$ cat config.mk
export PLATFORM = ihp-sg13g2
export DESIGN_NAME = fetch_pc_gen
export DESIGN_NICKNAME = d
export VERILOG_FILES = /design/src/rtl/fetch_pc_gen.sv
export SDC_FILE = /design/constraint.sdc
export NUM_CORES = 1
export LEC_CHECK = 0
export ABC_CLOCK_PERIOD_IN_PS = 9850
export BUFFER_PORTS_ARGS = -buffer_cell sg13g2_buf_2
export CORE_MARGIN = 20
export CORE_UTILIZATION = 45
export CTS_CLUSTER_SIZE = 8
export DETAILED_ROUTE_END_ITERATION = 8
export GPL_TIMING_DRIVEN = 0
export PLACE_DENSITY = 0.66
export SYNTH_ARGS = -nofsm -noshare
export SYNTH_HDL_FRONTEND = slang
export SYNTH_SLANG_ARGS = --single-unit
export TNS_END_PERCENT = 50
$ cat constraint.sdc
create_clock -name clk -period 9.85 [get_ports clk]
set_clock_uncertainty 0.15 [all_clocks]
set_input_delay 2.955 -clock clk [delete_from_list [all_inputs] [get_ports clk]]
set_output_delay 2.955 -clock clk [all_outputs]
set_load 0.01 [all_outputs]
$ cat src/rtl/fetch_pc_gen.sv
// Fetch-stage next-PC generator with an in-order prediction-metadata queue.
// The PC and FSM are registered; the queue head is read from registered storage.
module fetch_pc_gen #(
  parameter int unsigned            ADDR_WIDTH = 32,
  parameter logic [ADDR_WIDTH-1:0]  RESET_PC   = 32'h1c00_0000,
  parameter int unsigned            FQ_DEPTH   = 4
) (
  input  logic                  clk,
  input  logic                  rstn,
  input  logic                  exRedir,
  input  logic [ADDR_WIDTH-1:0] exRedirPC,
  input  logic [ADDR_WIDTH-1:0] pdPC,
  input  logic                  pdBranch,
  input  logic                  pdReason,
  output logic                  ifVld,
  output logic [ADDR_WIDTH-1:0] ifPC,
  input  logic                  icReady,
  output logic                  fqVld,
  output logic [ADDR_WIDTH-1:0] fqPC,
  output logic [1:0]            fqMask,
  output logic                  fqBranch,
  output logic                  fqReason,
  output logic [ADDR_WIDTH-1:0] fqTar,
  output logic                  fqEpoch,
  output logic                  curEpoch,
  input  logic                  fqPop
);

  localparam int unsigned PtrW = (FQ_DEPTH > 1) ? $clog2(FQ_DEPTH) : 1;
  localparam int unsigned CntW = PtrW + 1;
  localparam int unsigned HiW  = ADDR_WIDTH - 3;
  localparam logic [CntW-1:0] CntFull = CntW'(FQ_DEPTH);

  typedef enum logic [1:0] {StBoot, StRun, StFull} state_e;

  typedef struct packed {
    logic [ADDR_WIDTH-1:0] pc;
    logic [1:0]            mask;
    logic                  branch;
    logic                  reason;
    logic [ADDR_WIDTH-1:0] tar;
    logic                  epoch;
  } entry_t;

  state_e                state_q, state_d;
  logic [ADDR_WIDTH-1:0] pc_q, pc_d;
  logic                  epoch_q, epoch_d;
  logic [CntW-1:0]       cnt_q, cnt_d;
  logic [PtrW-1:0]       rd_ptr_q, rd_ptr_d;
  logic [PtrW-1:0]       wr_ptr_q, wr_ptr_d;
  entry_t                mem_q [FQ_DEPTH];
  entry_t                mem_d [FQ_DEPTH];

  logic   fire;
  logic   pop;
  logic   head_vld;
  entry_t push_entry;
  entry_t head;
  logic   unused_redir_lsb;

  assign unused_redir_lsb = ^exRedirPC[1:0];

  assign ifVld    = (state_q == StRun);
  assign ifPC     = pc_q;
  assign curEpoch = epoch_q;
  assign head_vld = (cnt_q != '0);
  assign fire     = ifVld & icReady & ~exRedir;
  assign pop      = fqPop & head_vld & ~exRedir;

  always_comb begin
    push_entry.pc     = pc_q;
    // A taken lower slot squashes the upper word of an aligned pair.
    push_entry.mask   = pc_q[2] ? 2'b10 : ((pdBranch & ~pdReason) ? 2'b01 : 2'b11);
    push_entry.branch = pdBranch;
    push_entry.reason = pdReason;
    push_entry.tar    = pdPC;
    push_entry.epoch  = epoch_q;
  end

  always_comb begin
    state_d  = state_q;
    pc_d     = pc_q;
    epoch_d  = epoch_q;
    cnt_d    = cnt_q;
    rd_ptr_d = rd_ptr_q;
    wr_ptr_d = wr_ptr_q;
    mem_d    = mem_q;
    if (exRedir) begin
      pc_d     = {exRedirPC[ADDR_WIDTH-1:2], 2'b00};
      epoch_d  = ~epoch_q;
      cnt_d    = '0;
      rd_ptr_d = '0;
      wr_ptr_d = '0;
      state_d  = StRun;
    end else begin
      if (fire) begin
        mem_d[wr_ptr_q] = push_entry;
        wr_ptr_d        = wr_ptr_q + PtrW'(1);
        pc_d = pdBranch ? {pdPC[ADDR_WIDTH-1:2], 2'b00}
                        : {pc_q[ADDR_WIDTH-1:3] + HiW'(1), 3'b000};
      end
      if (pop) begin
        rd_ptr_d = rd_ptr_q + PtrW'(1);
      end
      cnt_d   = cnt_q + CntW'(fire) - CntW'(pop);
      state_d = (cnt_d == CntFull) ? StFull : StRun;
    end
  end

  always_ff @(posedge clk or posedge rstn) begin
    if (rstn) begin
      state_q  <= StBoot;
      pc_q     <= RESET_PC;
      epoch_q  <= 1'b0;
      cnt_q    <= '0;
      rd_ptr_q <= '0;
      wr_ptr_q <= '0;
      for (int i = 0; i < int'(FQ_DEPTH); i++) begin
        mem_q[i] <= '0;
      end
    end else begin
      state_q  <= state_d;
      pc_q     <= pc_d;
      epoch_q  <= epoch_d;
      cnt_q    <= cnt_d;
      rd_ptr_q <= rd_ptr_d;
      wr_ptr_q <= wr_ptr_d;
      mem_q    <= mem_d;
    end
  end

  // Head fields read as zero while the queue is empty.
  assign head     = head_vld ? mem_q[rd_ptr_q] : '0;
  assign fqVld    = head_vld;
  assign fqPC     = head.pc;
  assign fqMask   = head.mask;
  assign fqBranch = head.branch;
  assign fqReason = head.reason;
  assign fqTar    = head.tar;
  assign fqEpoch  = head.epoch;

endmodule

==> results of run 1 <==
==> per-stage QoR <==
step           TNS [ns]  hold WS [ns]  area [sq um]   util  std cells
2_1_floorplan         0         0.112         27400      -       1218
3_3_place_gp    -192.39         0.123         28900  0.485       1383
3_5_place_dp          0         0.127         30000  0.503       1528
4_1_cts               0         0.134         32000  0.537       1578
5_1_grt               0         0.141         32000  0.537       1578
6_report              0         0.136         32000  0.537       1578
==> worst max path at each step <==
stage	startpoint	to	slack, ns
floorplan	rstn	cnt_q[0]$_DFF_PP0_	1.34
global placement	rstn	mem_q[134]$_DFFE_PP0P_	-0.74
detailed placement	icReady	mem_q[136]$_DFFE_PP0P_	4.59
CTS	rd_ptr_q[1]$_DFFE_PP0P_	fqPC[12]	4.68
global route	rd_ptr_q[1]$_DFFE_PP0P_	fqPC[12]	4.55
finish	rd_ptr_q[1]$_DFFE_PP0P_	fqPC[12]	4.75
==> cell usage in the layout (no fill, tap or decap), types with 3 or more instances in the layout <==
master | synthesis | final
nand3b_1 | 5 | 5
buf_1 | 108 | 253
inv_1 | 20 | 20
a21o_1 | 23 | 23
a221oi_1 | 8 | 8
nor3_1 | 12 | 12
nor2_1 | 31 | 31
or3_1 | 3 | 3
nor4_1 | 3 | 3
nor2b_1 | 19 | 19
mux4_1 | 67 | 67
xor2_1 | 7 | 7
nand4_1 | 16 | 16
buf_2 | 37 | 202
a21oi_1 | 33 | 33
nand2_1 | 57 | 57
buf_4 | 8 | 8
a22oi_1 | 17 | 17
dfrbpq_1 | 308 | 308
or2_1 | 3 | 3
o21ai_1 | 66 | 66
buf_16 | 0 | 40
and2_1 | 79 | 79
nand3_1 | 21 | 21
mux2_1 | 235 | 235
tielo | 1 | 4
nand2b_1 | 11 | 11
buf_8 | 3 | 12
and4_1 | 6 | 6
==> registers in the layout (all words and copies together), names as in the netlist <==
register,count
mem_q,268
wr_ptr_q,2
curEpoch,1
ifPC,30
state_q,2
rd_ptr_q,2
cnt_q,3
==> where the power goes <==
part | total, mW | internal (mW) | switching, mW
clock | 1.02 | 0.656 | 0.363
combinational | 0.686 | 0.394 | 0.292
sequential | 2.29 | 2.16 | 0.125
total | 3.99 | 3.21 | 0.780
==> metal layers <==
layer / part of all wire / wire, microns
Metal4: 0.039 / 2580
Metal5: 0 / 0
Metal2: 0.50 / 33000
Metal3: 0.47 / 30900
==> kinds of logic (layout without fill, tap and decap cells) <==
kind of cell           Yosys count  in the layout  share of synthesized area
flip-flops                     308            308                      0.551
multiplexers                   302            302                      0.249
AND/OR/NAND/NOR                272            272                     0.0890
buffers and inverters          176            536                     0.0517
AO/OA/AOI/OAI                  147            147                     0.0544
XOR/XNOR                         9              9                    0.00477
other                            1              4                   0.000265
==> area by class of cell <==
type | instances | area, sq um
Multi-Input combinational cell | 730 | 10900
Inverter | 20 | 109
Clock inverter | 1 | 10.9
Clock buffer | 49 | 2030
Tie cell | 4 | 29.0
Sequential cell | 308 | 15100
Fill cell | 3121 | 27600
Timing Repair Buffer | 310 | 2550
Buffer | 156 | 1310
==> worst register-to-register path: cells and delay by family, from the launching register on <==
| family | cells | stage delay, ns |
|---|---|---|
| buffers and inverters | 6 | 1.26 |
| AND/OR/NAND/NOR | 3 | 0.46 |
| multiplexers | 1 | 0.24 |
| flip-flops | 1 | 0.18 |
==> flow_summary.ini, run 1 <==
[placed_design]
io_buffers = 165
place_ws_ns = 4.59
gp_congestion = 0.524
place_hpwl_microns = 53000

[grt]
antenna_found_initial = 0
grt_use_total = 0.105
grtUsagemetal2 = 0.248
grt_overflow = 0
grt_pass1_vias = 11700
use_metal4 = 0.00352
grt_use_metal3 = 0.176
grt_max_degree = 9
grt.busiest_layer = Metal2
grt_pass1_wl_microns = 96100

[timing]
drv_slew = 0
drv_fanout = 0
fin_ws_ns = 4.75
finalHoldViolCount = 0
worstMarginPinSlew_ns = 0.476
finalSetupViolCount = 0
rsz0062_at_grt = false
fin_crit_ns = 5.10
period_share = 0.518
max_slew_margin = 0.810
max_freq_mhz = 196

[setup_path]
cp.required_ns = 6.75
cp_cell_sequence = buf_1 > buf_1 > buf_1 > buf_1 > buf_1 > mux4_1 > and2_1 > buf_2
worst_setup_path_start_kind = flop
crit_path_max_fanout = 8
path_class = reg2out
rrSetupSlack_ns = 7.44
crit_top_cell = buf_1
r2r_start = state_q[1]$_DFF_PP0_
cp_num_buf_inv = 6
critPathSlowestCell = buf_1
path_depth = 8
reg2reg_depth = 10
reg2reg_to = mem_q[136]$_DFFE_PP0P_
arrival_ns = 2.00
slowest_delay_ns = 0.35
path_delay_family = buffers and inverters
cp-end-kind = output pin

[cells_and_area]
syn_to_final_growth_pct = 16.8
antenna_cells = 0
nets = 1649
drive_gt1_frac = 0.169

[pwr]
power_per_cell_area_mw_per_mm2 = 125
power.leakage_nw = 1960
ir_drop_mv = 1.46
total_power_mw = 3.99

[status]
status = completed

[detailed_routing]
via_per_inst = 6.95
final_antenna_net_count = 0
drc = 0
drtIter0Drc = 572
vias = 11000
wl_per_cell_microns = 42.1
drt_wl_total_microns = 66500
firstDrtPassIters = 4

[clock_network]
htree_num_levels = 3
clkTransAtPathRegs_ns = 0.03
cts_hold_buffers = 0
clock_latency_ns = 0.31
cts_setup_buffers = 0
cts_sinks = 308
cts_tree = done
cts_buffers = 48
clk_path_buf_depth = 3
cts.repair.resized = 0
cts_root_buf = buf_8

[yosys]
syn_inst = 1215
synth.distinct_cells = 34
yosys-top-cells-count = 308 x dfrbpq_1, 235 x mux2_1, 108 x buf_1
ys_ff_latch = 308
ys_seq_area_frac = 0.551
synthDominantCellAreaShare = 0.551
yosysWarnings = 1
syn_area_sq_mm = 0.0274
synthFlopType = dfrbpq_1
synth_top_cell_by_area = dfrbpq_1
ys_top_cells_by_area = dfrbpq_1 55%, mux2_1 16%, mux4_1 9.3%
synth_most_common_cell = dfrbpq_1
avgSynthCellArea_sq_um = 22.5

[die]
die_y_microns = 287
fp.dieW_microns = 287
initial_core_util = 0.460
rows = 64
die_area_sq_mm = 0.0822
nWellTaps = 0
core-area_sq_mm = 0.0596
io_pins = 175

[run]
max_cap_violations = 0

[worst_hold_path]
min_to = mem_q[64]$_DFFE_PP0P_
hp-start = mem_q[64]$_DFFE_PP0P_
min_path_type = reg2reg
hold_depth = 2
(Power assumes the default switching activity.)
==> run 2, diff against run 1 <==
ABC_CLOCK_PERIOD_IN_PS = 4160   (was 9850)
PLACE_DENSITY = 0.69   (was 0.66)
clock period = 4.16 ns   (was 9.85 ns; I/O delays follow)
==> flow_summary.ini, run 2 (synthesis gave the netlist of run 1 again) <==
[status]
status = completed

[placed_design]
placed_area_sq_mm = 0.0299
dpl.cell_count = 1525
gp_congestion = 0.522
place_ws_ns = 0.640
place_hpwl_microns = 53000
io_buffers = 165

[run]
max_cap_violations = 0

[clock_network]
cts_setup_buffers = 0
clock_latency_ns = 0.31
cts_hold_buffers = 0
cts_sinks = 308
clkTransAtPathRegs_ns = 0.03
cts_tree = done
htree_num_levels = 3
cts_root_buf = buf_8
cts_buffers = 48
cts.repair.resized = 0
clk_path_buf_depth = 3

[cells_and_area]
syn_to_final_growth_pct = 16.8
layout_commonest_cell = dfrbpq_1
drive_gt1_frac = 0.170
postLayoutCellArea_sq_mm = 0.0320
mostFrequentLayoutCells = 308 x dfrbpq_1, 250 x buf_1, 235 x mux2_1
regMostFlops = mem_q
fin_cells = 1575
nets = 1646
largest_reg_flops = 268
antenna_cells = 0

[detailed_routing]
via_per_inst = 7.05
wl_per_cell_microns = 42.2
vias = 11100
drtIter0Drc = 711
final_antenna_net_count = 0
firstDrtPassIters = 5
drc = 0
drt_wl_total_microns = 66500

[setup_path]
path_class = reg2out
path_depth = 8
slowest_delay_ns = 0.35
cp-end-kind = output pin
arrival_ns = 1.99
rrSetupSlack_ns = 1.73
critPathSlowestCell = buf_1
path_delay_family = buffers and inverters
reg2reg_depth = 10
cp_cell_sequence = buf_1 > buf_1 > buf_1 > buf_1 > buf_1 > mux4_1 > and2_1 > buf_2
crit_path_max_fanout = 8
cp.required_ns = 2.76
reg2reg_to = mem_q[129]$_DFFE_PP0P_
cp_num_buf_inv = 6
crit_top_cell = buf_1
worst_setup_path_start_kind = flop
r2r_start = state_q[1]$_DFF_PP0_

[timing]
rsz0062_at_grt = false
fin_setup_tns_ns = 0
max_freq_mhz = 295
finalHoldViolCount = 0
max_slew_margin = 0.810
finalSetupViolCount = 0
drv_fanout = 0
period_share = 0.815
fin_crit_ns = 3.39
drv_slew = 0
worstMarginPinSlew_ns = 0.477
fin_ws_ns = 0.769

[pwr]
ir_drop_mv = 4.28
power_per_cell_area_mw_per_mm2 = 296
power.leakage_nw = 1960
total_power_mw = 9.45

[die]
nWellTaps = 0
io_pins = 175
die_y_microns = 287
rows = 64
initial_core_util = 0.460
fp.dieW_microns = 287
core-area_sq_mm = 0.0596
die_area_sq_mm = 0.0822

[worst_hold_path]
hold_depth = 2
min_path_type = reg2reg
hp-start = mem_q[66]$_DFFE_PP0P_
min_to = mem_q[66]$_DFFE_PP0P_

[grt]
grt_pass1_wl_microns = 95700
grt_use_total = 0.105
grt_pass1_vias = 11800
antenna_found_initial = 0
grt_overflow = 0
grt_max_degree = 9
run 2: cell types whose count changed in the layout (fill, tap and decap cells not counted):
cell / change
inv_1: -1
inv_4: +1
buf_1: -3
run 2: worst min-delay path, stage by stage (launching register included):
cell	delay [ns]
dfrbpq_1	0.18
nand2_1	0.04
o21ai_1	0.04
run 2: how the worst max path moves through the flow:
stage / start / endpoint / slack (ns)
floorplan: rstn / cnt_q[0]$_DFF_PP0_ / 1.21
global placement: rstn / mem_q[61]$_DFFE_PP0P_ / 0.46
detailed placement: icReady / mem_q[102]$_DFFE_PP0P_ / 0.64
CTS: rd_ptr_q[1]$_DFFE_PP0P_ / fqPC[18] / 0.73
global route: rd_ptr_q[1]$_DFFE_PP0P_ / fqPC[18] / 0.60
finish: rd_ptr_q[1]$_DFFE_PP0P_ / fqPC[12] / 0.77
run 2: cell type report:
type	count	area, sq um
Clock inverter	1	10.9
Buffer	156	1310
Clock buffer	49	2030
Inverter	20	114
Timing Repair Buffer	307	2530
Fill cell	3082	27600
Multi-Input combinational cell	730	10900
Tie cell	4	29.0
Sequential cell	308	15100
run 2: metrics by stage:
stage	hold WS, ns	util
6_report	0.133	0.537
4_1_cts	0.135	0.537
3_5_place_dp	0.128	0.503
5_1_grt	0.149	0.537
2_1_floorplan	0.112	-
3_3_place_gp	0.122	0.485
run 2: report_power, final:
group / total (mW) / switching (mW) / internal, mW
clock network: 2.41 / 0.857 / 1.55
registers: 5.42 / 0.299 / 5.12
logic: 1.62 / 0.692 / 0.933
run 2: layer usage:
metal | up-vias | global-route usage | wire [microns]
Metal5 | - | 0 | 21
Metal1 | 5344 | - | -
Metal3 | 328 | 0.173 | 31000
Metal2 | 5433 | 0.248 | 32700
Metal4 | 6 | 0.00515 | 2830
==> run 3, diff against run 2 <==
ABC_AREA = 1   (was unset)
ABC_CLOCK_PERIOD_IN_PS = 3050   (was 4160)
clock period = 3.05 ns   (was 4.16 ns; I/O delays follow)
==> flow_summary.ini, run 3 <==
[placed_design]
place_ws_ns = 0.00369
io_buffers = 166
gp_congestion = 0.529
place_hpwl_microns = 62400

[timing]
rsz0062_at_grt = false
hold_slack_ns = 0.136
max_freq_mhz = 341
finalHoldViolCount = 0
worstMarginPinSlew_ns = 0.394
max_slew_margin = 0.843
fin_ws_ns = 0.117
drv_slew = 0
finalSetupViolCount = 0
fin_crit_ns = 2.93
drv_fanout = 0
fin_setup_tns_ns = 0
period_share = 0.962

[yosys]
synthFlopType = dfrbpq_1
yosys-top-cells-count = 308 x dfrbpq_1, 278 x o21ai_1, 235 x nand2_1
synthDominantCellAreaShare = 0.554
yosysWarnings = 1
avgSynthCellArea_sq_um = 15.4
syn_area_sq_mm = 0.0272
syn_inst = 1772
synth_most_common_cell = dfrbpq_1
synthSimpleGateAreaFrac = 0.172
synthMuxAreaShare = 0.00133
synth-xor-area-share = 0.00320
synth_comb_area_leader = compound AO/OA/AOI/OAI gates
ys_ff_latch = 308
ys_top_cells_by_area = dfrbpq_1 55%, o21ai_1 9.3%, a21oi_1 7.4%
synth_compound_area_frac = 0.191
synth_top_cell_by_area = dfrbpq_1
ys_seq_area_frac = 0.554
synth.distinct_cells = 29

[cells_and_area]
regMostFlops = mem_q
mostFrequentLayoutCells = 326 x buf_1, 308 x dfrbpq_1, 278 x o21ai_1
syn_to_final_growth_pct = 18.3
drive_gt1_frac = 0.120
largest_reg_flops = 268
n_fill_cell = 3405
layout_commonest_cell = buf_1
nets = 2244
antenna_cells = 0

[die]
nWellTaps = 0
io_pins = 175
initial_core_util = 0.458
die_y_microns = 286
fp.dieW_microns = 286
die_area_sq_mm = 0.0818
core-area_sq_mm = 0.0595
rows = 64

[detailed_routing]
final_antenna_net_count = 0
drt_wl_total_microns = 78800
firstDrtPassIters = 5
drc = 0
vias = 14300
drtIter0Drc = 922
wl_per_cell_microns = 36.3
via_per_inst = 6.60

[setup_path]
path_class = reg2out
cp-end-kind = output pin
rrSetupSlack_ns = 0.71
reg2reg_depth = 13
crit_path_max_fanout = 8
cp.required_ns = 1.98
r2r_start = ifPC[5]$_DFFE_PP0P_
critPathCapture = fqPC[2]
reg2reg_to = ifPC[30]$_DFFE_PP0P_
worst_setup_path_start_kind = flop
startpoint = rd_ptr_q[0]$_DFFE_PP0P_
arrival_ns = 1.87

[clock_network]
htree_num_levels = 3
cts_root_buf = buf_8
clk_path_buf_depth = 3
cts_buffers = 48
cts_hold_buffers = 0
cts_sinks = 308
cts_tree = done
clkTransAtPathRegs_ns = 0.03
clock_latency_ns = 0.32

[grt]
antenna_found_initial = 0
grt_pass1_wl_microns = 114000
grt_pass1_vias = 14300
grt_overflow = 0
grt_use_total = 0.124
grt_max_degree = 9

[pwr]
total_power_mw = 16.2
power_per_cell_area_mw_per_mm2 = 502
ir_drop_mv = 8.05
power.leakage_nw = 1880

[run]
max_cap_violations = 0

[worst_hold_path]
min_path_type = reg2reg

[status]
status = completed
==> run 3: worst min-delay path by stage <==
stage                                 from                     end  slack (ns)  cells after the start
floorplan           mem_q[138]$_DFFE_PP0P_  mem_q[138]$_DFFE_PP0P_        0.12                      2
global placement    mem_q[229]$_DFFE_PP0P_  mem_q[229]$_DFFE_PP0P_        0.12                      2
detailed placement  mem_q[180]$_DFFE_PP0P_  mem_q[180]$_DFFE_PP0P_        0.13                      2
CTS                 mem_q[180]$_DFFE_PP0P_  mem_q[180]$_DFFE_PP0P_        0.14                      2
global route        mem_q[240]$_DFFE_PP0P_  mem_q[240]$_DFFE_PP0P_        0.15                      2
finish              mem_q[131]$_DFFE_PP0P_  mem_q[131]$_DFFE_PP0P_        0.14                      2
==> run 3: cell families after synthesis <==
group,after synthesis
compound gates,553
xor+xnor,6
buf+inv,328
flops,308
mux,2
other cells,1
simple gates,574
==> run 3: repair_timing <==
| item | in CTS | in global routing |
|---|---|---|
| setup endpoints to repair | 61 | 62 |
| pin swaps | 0 | 1 |
| setup buffers | 0 | 2 |
| gates resized for setup | 11 | 20 |
| gates cloned | 0 | 0 |
| hold endpoints to repair | 0 | 0 |
==> run 3: area by class of cell <==
class                      instances  area [sq um]  area share
sequential                       308         15100       0.469
multi-input combinational       1135         10000       0.312
timing repair buffer             349          2900      0.0901
clock buffer                      49          2030      0.0629
buffer                           167          1220      0.0380
inverter                         160           891      0.0277
tie                                4          29.0    0.000901
clock inverter                     1          10.9    0.000338
==> run 3: stage by stage <==
| step | utilization | cells | instance area [sq um] |
|---|---|---|---|
| after floorplan | - | 1775 | 27200 |
| after global placement | 0.484 | 1941 | 28800 |
| after detailed placement | 0.506 | 2122 | 30100 |
| after CTS | 0.540 | 2172 | 32100 |
| after global routing | 0.542 | 2173 | 32200 |
| final | 0.542 | 2173 | 32200 |
==> run 3: worst max-delay path, stage by stage (launching register included) <==
cell      delay, ns
dfrbpq_1       0.27
buf_8          0.15
inv_1          0.05
buf_1          0.12
buf_2          0.17
buf_1          0.15
buf_2          0.16
a21oi_1        0.10
o21ai_1        0.09
a21oi_1        0.16
buf_2          0.14
==> run 3: report_power, final <==
group	internal, mW	total (mW)	switching [mW]
Clock	2.12	3.33	1.21
Combinational	1.66	4.34	2.68
Sequential	7.90	8.50	0.609
Total	11.7	16.2	4.50
==> run 3: layer usage <==
metal	vias to the layer above	track usage	wire, microns
Metal5	-	0.00101	281
Metal4	24	0.00830	5110
Metal3	565	0.203	36000
Metal2	6833	0.293	37400
Metal1	6912	-	-
